===== src/rtl/cic_pkg.sv =====
// Shared helpers for the runtime-programmable CIC decimator.
//   calc_asz     : accumulator width ISZ + N*MAX_RATE_LOG2
//   clamp_rate   : maps a raw rate exponent onto the legal range 1..max
//   out_shift    : output normalisation shift s(k) = ISZ - OSZ + N*k
//   warmup_count : number of suppressed strobes after reset / rate change
package cic_pkg;

    // Strobes beyond the comb depth that are discarded while the combs flush.
    localparam int WARMUP_EXTRA = 2;

    function automatic int calc_asz(input int isz, input int n, input int max_rate_log2);
        return isz + n * max_rate_log2;
    endfunction

    function automatic int clamp_rate(input int raw, input int max_rate_log2);
        if (raw == 0) return 1;
        if (raw > max_rate_log2) return max_rate_log2;
        return raw;
    endfunction

    function automatic int out_shift(input int isz, input int osz, input int n, input int k);
        return isz - osz + n * k;
    endfunction

    function automatic int warmup_count(input int n);
        return n + WARMUP_EXTRA;
    endfunction

endpackage


===== src/rtl/cic_round_sat.sv =====
// Output normalisation stage: round half-up by 2^(shift-1), arithmetic shift
// right, saturate to OSZ bits, register.
//   clk, reset : clock, synchronous active-low reset
//   flush      : suppresses a pending strobe; out holds
//   strobe     : value is a fresh comb result this cycle
//   value      : ASZ-bit comb output
//   shift      : normalisation shift s
//   out        : registered rounded/saturated sample (held between strobes)
//   out_valid  : one-cycle pulse per new sample
module cic_round_sat #(
    parameter int ASZ = 36,
    parameter int OSZ = 16,
    parameter int SW  = 5
) (
    input  logic                  clk,
    input  logic                  reset,
    input  logic                  flush,
    input  logic                  strobe,
    input  logic signed [ASZ-1:0] value,
    input  logic [SW-1:0]         shift,
    output logic signed [OSZ-1:0] out,
    output logic                  out_valid
);
    // One guard bit so the rounding add cannot wrap.
    localparam int EW = ASZ + 1;
    localparam logic signed [EW-1:0] OMAX = EW'((2 ** (OSZ - 1)) - 1);
    localparam logic signed [EW-1:0] OMIN = ~OMAX;

    logic signed [EW-1:0]  rnd, sum, shifted, sat;
    logic signed [OSZ-1:0] out_q, out_d;
    logic                  out_valid_q, out_valid_d;
    logic                  emit;

    always_comb begin
        // 2^(s-1) for s>0, 0 for s=0.
        rnd     = (EW'(1) << shift) >> 1;
        sum     = EW'(value) + rnd;
        shifted = sum >>> shift;
        if (shifted > OMAX)      sat = OMAX;
        else if (shifted < OMIN) sat = OMIN;
        else                     sat = shifted;
        emit        = strobe && !flush;
        out_valid_d = emit;
        out_d       = emit ? sat[OSZ-1:0] : out_q;
    end

    always_ff @(posedge clk) begin
        if (!reset) begin
            out_q       <= '0;
            out_valid_q <= 1'b0;
        end else begin
            out_q       <= out_d;
            out_valid_q <= out_valid_d;
        end
    end

    assign out       = out_q;
    assign out_valid = out_valid_q;

endmodule


===== src/rtl/cic_decimator_var.sv =====
// Runtime-programmable CIC decimator, ratio R = 2^k, k = clamped rate_log2.
//   clk, reset : clock, synchronous active-low reset
//   in         : ISZ-bit signed sample, qualified by in_valid
//   rate_log2  : decimation exponent (0 -> 1, above MAX_RATE_LOG2 -> max)
//   out        : OSZ-bit gain-normalised sample, held between pulses
//   out_valid  : single-cycle pulse per output sample
//   rate_err   : registered flag, rate_log2 outside 1..MAX_RATE_LOG2
// Integrators advance on accepted samples only; a decimation strobe latches
// the last integrator and walks one comb stage per clock, then the output
// stage rounds/saturates. A change of clamped rate clears the filter state.
module cic_decimator_var
    import cic_pkg::*;
#(
    parameter  int ISZ           = 16,
    parameter  int OSZ           = 16,
    parameter  int NUM_STAGES    = 4,
    parameter  int MAX_RATE_LOG2 = 5,
    localparam int RW            = $clog2(MAX_RATE_LOG2 + 1)
) (
    input  logic                  clk,
    input  logic                  reset,
    input  logic signed [ISZ-1:0] in,
    input  logic                  in_valid,
    input  logic [RW-1:0]         rate_log2,
    output logic signed [OSZ-1:0] out,
    output logic                  out_valid,
    output logic                  rate_err
);
    localparam int N    = NUM_STAGES;
    localparam int ASZ  = calc_asz(ISZ, NUM_STAGES, MAX_RATE_LOG2);
    localparam int CW   = MAX_RATE_LOG2;
    localparam int WARM = warmup_count(NUM_STAGES);
    localparam int WW   = $clog2(WARM + 1);
    localparam int SW   = $clog2(out_shift(ISZ, OSZ, NUM_STAGES, MAX_RATE_LOG2) + 1);

    logic [RW-1:0]         k_q, k_d;
    logic                  rate_err_q, rate_err_d;
    logic [CW-1:0]         cnt_q, cnt_d, cnt_max;
    logic [WW-1:0]         warm_q, warm_d;
    logic [N-1:0][ASZ-1:0] integ_q, integ_d, comb_q, comb_d, dly_q, dly_d;
    logic [ASZ-1:0]        cap_q, cap_d, in_ext;
    logic [N:0]            vld_pipe_q, vld_pipe_d, emit_pipe_q, emit_pipe_d;
    logic                  rate_chg, accept, dec, emit;
    logic [SW-1:0]         shift;

    always_comb begin
        k_d        = RW'(clamp_rate(int'(rate_log2), MAX_RATE_LOG2));
        rate_err_d = (rate_log2 == '0) || (int'(rate_log2) > MAX_RATE_LOG2);
        rate_chg   = (k_d != k_q);
        // A sample arriving with a rate change is dropped.
        accept     = in_valid && !rate_chg;
        cnt_max    = {CW{1'b1}} >> (RW'(MAX_RATE_LOG2) - k_q);
        dec        = accept && (cnt_q == cnt_max);
        emit       = dec && (warm_q == WW'(WARM));
        in_ext     = ASZ'(in);

        integ_d     = integ_q;
        cnt_d       = cnt_q;
        warm_d      = warm_q;
        cap_d       = cap_q;
        comb_d      = comb_q;
        dly_d       = dly_q;
        vld_pipe_d  = {vld_pipe_q[N-1:0], dec};
        emit_pipe_d = {emit_pipe_q[N-1:0], emit};

        if (accept) begin
            integ_d[0] = integ_q[0] + in_ext;
            for (int i = 1; i < N; i++) integ_d[i] = integ_q[i] + integ_q[i-1];
            cnt_d = dec ? '0 : cnt_q + 1'b1;
        end

        if (dec) begin
            cap_d = integ_q[N-1];
            if (warm_q != WW'(WARM)) warm_d = warm_q + 1'b1;
        end

        // Comb stage i fires one clock after stage i-1 (differential delay 1).
        if (vld_pipe_q[0]) begin
            comb_d[0] = cap_q - dly_q[0];
            dly_d[0]  = cap_q;
        end
        for (int i = 1; i < N; i++) begin
            if (vld_pipe_q[i]) begin
                comb_d[i] = comb_q[i-1] - dly_q[i];
                dly_d[i]  = comb_q[i-1];
            end
        end

        if (rate_chg) begin
            integ_d     = '0;
            cnt_d       = '0;
            warm_d      = '0;
            cap_d       = '0;
            comb_d      = '0;
            dly_d       = '0;
            vld_pipe_d  = '0;
            emit_pipe_d = '0;
        end
    end

    always_ff @(posedge clk) begin
        if (!reset) begin
            k_q         <= k_d;
            rate_err_q  <= 1'b0;
            cnt_q       <= '0;
            warm_q      <= '0;
            integ_q     <= '0;
            cap_q       <= '0;
            comb_q      <= '0;
            dly_q       <= '0;
            vld_pipe_q  <= '0;
            emit_pipe_q <= '0;
        end else begin
            k_q         <= k_d;
            rate_err_q  <= rate_err_d;
            cnt_q       <= cnt_d;
            warm_q      <= warm_d;
            integ_q     <= integ_d;
            cap_q       <= cap_d;
            comb_q      <= comb_d;
            dly_q       <= dly_d;
            vld_pipe_q  <= vld_pipe_d;
            emit_pipe_q <= emit_pipe_d;
        end
    end

    assign shift    = SW'(out_shift(ISZ, OSZ, NUM_STAGES, int'(k_q)));
    assign rate_err = rate_err_q;

    cic_round_sat #(
        .ASZ (ASZ),
        .OSZ (OSZ),
        .SW  (SW)
    ) u_round_sat (
        .clk       (clk),
        .reset     (reset),
        .flush     (rate_chg),
        .strobe    (emit_pipe_q[N]),
        .value     (comb_q[N-1]),
        .shift     (shift),
        .out       (out),
        .out_valid (out_valid)
    );

endmodule


===== config.mk =====
export PLATFORM = ihp-sg13g2
export DESIGN_NAME = cic_decimator_var
export DESIGN_NICKNAME = d
export VERILOG_FILES = /design/src/rtl/cic_pkg.sv /design/src/rtl/cic_round_sat.sv /design/src/rtl/cic_decimator_var.sv
export SDC_FILE = /design/constraint.sdc
export NUM_CORES = 2
export LEC_CHECK = 0
export BUFFER_PORTS_ARGS = -buffer_cell sg13g2_buf_2
export CORE_UTILIZATION = 32
export DETAILED_ROUTE_END_ITERATION = 10
export PLACE_DENSITY = 0.48
export SYNTH_ARGS = -nofsm -noshare
export SYNTH_HDL_FRONTEND = slang
export SYNTH_SLANG_ARGS = --single-unit

===== constraint.sdc =====
create_clock -name clk -period 7.2 [get_ports clk]
set_clock_uncertainty 0.1 [all_clocks]
set_input_delay 2.16 -clock clk [delete_from_list [all_inputs] [get_ports clk]]
set_output_delay 2.16 -clock clk [all_outputs]
set_load 0.02 [all_outputs]

### Word-level counts from Yosys, hierarchy flattened

Cells that the tools add are included.

* output and inout bits: 18
* word-level logic and storage cells: 64
* bits in registers: 506
* input bits: 22

* reduce and logical (&&, ||, !) cells: 10
* magnitude comparators: 3
* bitwise logic cells: 1
* shift-type cells: 3
* equal/unequal tests: 4
* add/subtract/negate cells: 12
* muxes and demuxes: 10

Operators with widths (count)
* $add A36 B36 Y36: 4
* $sub A36 B36 Y36: 4
* $add A36 B37 Y37: 1
* $gt A37 B16 Y1 const B: 1
* $lt A37 B16 Y1 const B: 1
* $shl A1 B5 Y37 const A: 1
* $sshr A37 B5 Y37: 1
* $mux W16: 2
* $mux W3: 3
* $logic_not A3 Y1: 2
* $add A5 B1 Y5 const B: 1
* $eq A5 B5 Y1: 1
* $mux W5: 1
* $shr A5 B3 Y5 const A: 1
* $logic_and A1 B1 Y1: 4
* $mux W1: 4
* $add A3 B1 Y3 const B: 1
* $eq A3 B3 Y1 const B: 1
* $gt A3 B3 Y1 const B: 1
* $ne A3 B3 Y1: 1
* $ne A3 B3 Y1 const B: 1
* $sub A3 B3 Y3 const A: 1
* $reduce_and A2 Y1: 1
* $reduce_or A2 Y1: 1
* 3 further kinds: 3

### Depth between registers and ports, before layout

* depth in word-level cells: 10
* mapped depth: 27
* depth with buffers taken out: 18

### By module

A second synthesis with hierarchy kept.

* cell total of the unflattened synthesis: 5964
* area, all modules: 76835.0 µm²

Modules (own cells, without submodules)
* cic_decimator_var: cells an instance 4776, instances 1, area an instance 63458.6 µm², seq. area each 23955.5 µm²
* cic_round_sat: cells an instance 1188, instances 1, area an instance 13376.4 µm², seq. area each 832.8 µm²

### Least setup slack after synthesis

No wires, ideal clock.

* path type: in2reg
* from: input port in[0]
* to: register integ_q[35] (netlist bit)
* required time: 6.978 ns
* data arrival time: 4.375 ns
* library setup time: 0.122 ns
* slack: 2.603 ns
* stages on the path: 20
* path buffers: 2
* path through: a22oi_1 > or3_1 > nand3_1 > a221oi_1 > o21ai_1 > a21oi_1 > o21ai_1 > a21oi_1 > nor3_1 > nor3_1 > a21o_1 > and2_1 > buf_2 > nand4_1 > nor4_1 > and2_1 > buf_1 > a22oi_1 > xor2_1 > nor2_1

* cells in the longest elaborated chain, start to end: 1

Ends and longest elaborated chain
* start: declaration: line cic_decimator_var.sv:22 `input logic signed [ISZ-1:0] in,`
* $add A36 B36 Y36: line cic_decimator_var.sv:67 `integ_d[0] = integ_q[0] + in_ext;`
* end signal: assignment: line cic_decimator_var.sv:118 `integ_q <= integ_d;`
* end: declaration: line cic_decimator_var.sv:40 `logic [N-1:0][ASZ-1:0] integ_q, integ_d, comb_q, comb_d, dly_q, dly_d;`

Every way passes these cells.
A chain may end at the register's enable or synchronous reset.

### Final worst setup path

* from: input port in[1]
* to: register integ_q[28] (netlist bit)

The elaborated chain is that of the path after synthesis.

==> load_flow_metrics.sql <==
INSERT INTO impl_metrics (metric_group, metric, value, unit) VALUES
('drt', 'detail_route.wirelength', '120000', 'microns'),
('worst_hold_path', 'hold-path-cell-count', '1', ''),
('synthesis', 'syn-instance-count', '4974', ''),
('clock_network', 'clkSinkCount', '506', ''),
('synthesis', 'mappedNetlistArea', '66300', 'sq um'),
('pwr', 'design_power_total', '6570', 'uW'),
('global_routing', 'grt_max_degree', '17', ''),
('global_routing', 'antenna_found_initial', '0', ''),
('drt', 'via_per_inst', '5.70', ''),
('setup_path', 'critical_path_class', 'input pin to flip-flop', ''),
('global_routing', 'grt_pass1_vias', '30100', ''),
('worst_hold_path', 'holdCritPathClass', 'flip-flop to flip-flop', ''),
('synthesis', 'synthMostInstantiatedCell', 'nor2_1', ''),
('setup_path', 'crit_slowest_cell', 'a22oi_1', ''),
('clock_network', 'post_cts_resized', '0', ''),
('final_layout', 'finish.utilization', '0.344', ''),
('setup_path', 'cp_num_cells', '19', ''),
('status', 'violations', 'fanout limit', ''),
('drt', 'detailedRoute.firstIterationViolations', '1105', ''),
('die', 'area_of_the_die', '240000', 'sq um'),
('synthesis', 'yosys_register_bits', '506', ''),
('timing', 'finalSetupTns', '0', 'ps'),
('synthesis', 'ys_warn_count', '1', ''),
('pwr', 'total_leakage_power', '8.66', 'uW'),
('die', 'well_tap_count', '0', ''),
('die', 'std_cell_rows', '120', ''),
('clock_network', 'cts_max_path_buffers', '3', ''),
('setup_path', 'setup.worst_path.start_class', 'input pin', ''),
('drt', 'remaining_drc_errors', '0', ''),
('final_layout', 'syn_to_final_growth', '7.02', '%'),
('timing', 'worst-slew-pin-transition', '526', 'ps'),
('timing', 'drv_slew', '0', ''),
('placement', 'io_buffers', '39', ''),
('clock_network', 'clock_pin_slew_on_the_worst_setup_and_hold_paths', '20', 'ps'),
('die', 'io-pin-count', '40', ''),
('setup_path', 'cpLargestDelayFamily', 'compound AO/OA/AOI/OAI gates', ''),
('timing', 'hold_viol', '0', ''),
('timing', 'max_fanout_violation_count', '1', ''),
('final_layout', 'final_nets', '5231', ''),
('clock_network', 'cts.hold.buffers_added', '0', ''),
('placement', 'detailedPlacementHpwl', '94300', 'microns'),
('clock_network', 'ctsHtreeMaxLevel', '4', ''),
('setup_path', 'critical-path-max-stage-delay', '300', 'ps'),
('timing', 'period_share', '0.677', ''),
('synthesis', 'most_common_library_cells_after_synthesis', 'nor2_1 (812), buf_1 (626), dfrbpq_1 (506)', ''),
('pwr', 'ir_worst_vdd', '5.39', 'mV'),
('synthesis', 'synthTopCellsByArea', 'dfrbpq_1 (37%), nor2_1 (8.9%), xnor2_1 (7.5%), buf_1 (6.9%), a21oi_1 (5.7%)', ''),
('setup_path', 'worst-r2r-cell-count', '21', ''),
('clock_network', 'ctsRootBufferMaster', 'buf_16', ''),
('global_routing', 'grt_overflow', '0', ''),
('die', 'floorplan_die_width', '490', 'microns'),
('final_layout', 'stdcell_count', '5209', ''),
('synthesis', 'yosys.area.top_type_share', '0.374', ''),
('clock_network', 'cts.repair_timing.setup_buffer_count', '0', ''),
('final_layout', 'post_route_cells_drive_above_1_share', '0.0261', ''),
('clock_network', 'tritoncts.num_buffers', '81', ''),
('setup_path', 'worstPathMaxFanout', '8', ''),
('synthesis', 'post-synth-top-area-cell', 'dfrbpq_1', ''),
('flow_run', 'drv_cap', '0', ''),
('clock_network', 'clk_latency', '350', 'ps'),
('status', 'result_of_the_run', 'complete, but fails checks', ''),
('pwr', 'cellPowerDensity', '92.7', 'nW/um^2'),
('clock_network', 'tritoncts_clock_tree', 'done', ''),
('die', 'start_util', '0.322', ''),
('setup_path', 'critPathArrivalTime', '5000', 'ps'),
('placement', 'post-place-cells', '5126', ''),
('global_routing', 'grt_first_pass_wirelength', '192000', 'microns'),
('setup_path', 'crit_buf_inv', '1', ''),
('placement', 'place_congestion', '0.451', ''),
('synthesis', 'ys_dominant_reg_cell', 'dfrbpq_1', ''),
('global_routing', 'gr-usage-all-layers', '0.0644', '');
[state kept, by name (all words and copies together) (netlist names), 4 cells and up]
register / cells
cap_q: 36
cnt_q: 5
comb_q: 144
dly_q: 144
emit_pipe_q: 5
integ_q: 144
u_round_sat.out: 16
vld_pipe_q: 4
[layout by cell type (no fill, tap or decap), drive strengths merged, types with 143 or more instances in the layout]
| cell | n |
|---|---|
| dfrbpq | 506 |
| nand2 | 356 |
| inv | 225 |
| and2 | 198 |
| nor2b | 143 |
| xor2 | 156 |
| buf | 387 |
| a21oi | 421 |
| xnor2 | 343 |
| tiehi | 506 |
| o21ai | 256 |
| nor2 | 813 |
[power by group]
group / switching, uW / internal [uW] / total [uW]
Combinational: 136 / 57.6 / 194
Sequential: 7.89 / 3820 / 3830
Clock: 891 / 1660 / 2550
Total: 1040 / 5530 / 6570
[layout make-up]
class	count	area (sq um)
multi-input combinational	3585	35300
sequential	506	24800
fill	13700	135000
inverter	224	1220
clock inverter	1	5.44
clock buffer	82	3720
timing repair buffer	305	2280
tie	506	3670
[stage by stage]
stage,area [sq um],hold WS [ps],setup slack [ps]
2_1_floorplan,70000,144,2600
3_3_place_gp,67200,146,2020
3_5_place_dp,67200,149,1950
4_1_cts,71000,155,2400
5_1_grt,71000,159,2130
6_report,71000,153,2330
[metal layers]
metal | track usage | wire length [microns]
Metal4 | 0.000240 | 1520
Metal2 | 0.159 | 66800
Metal5 | 0 | 6
Metal3 | 0.103 | 51900
[kinds of logic (layout without fill, tap and decap cells)]
| kind of cell | after synthesis | count (layout) | share of synthesized area |
|---|---|---|---|
| DFF | 506 | 506 | 0.374 |
| and+or+nand+nor | 2119 | 2119 | 0.267 |
| other | 1 | 506 | 0.000109 |
| muxes | 62 | 62 | 0.0200 |
| AOI/OAI and AO/OA | 905 | 905 | 0.135 |
| xor gates and xnor gates | 499 | 499 | 0.109 |
| buffers and inverters | 882 | 612 | 0.0941 |
[worst paths after layout]
kind	end	from	slack [ps]
max	integ_q[28]	in[1]	2330
min	emit_pipe_q[2]	emit_pipe_q[1]	150
max reg2reg	u_round_sat.out[6]	k_q[1]	2930
min reg2reg	emit_pipe_q[2]	emit_pipe_q[1]	150
No activity file was read; power rests on OpenSTA's default activity.
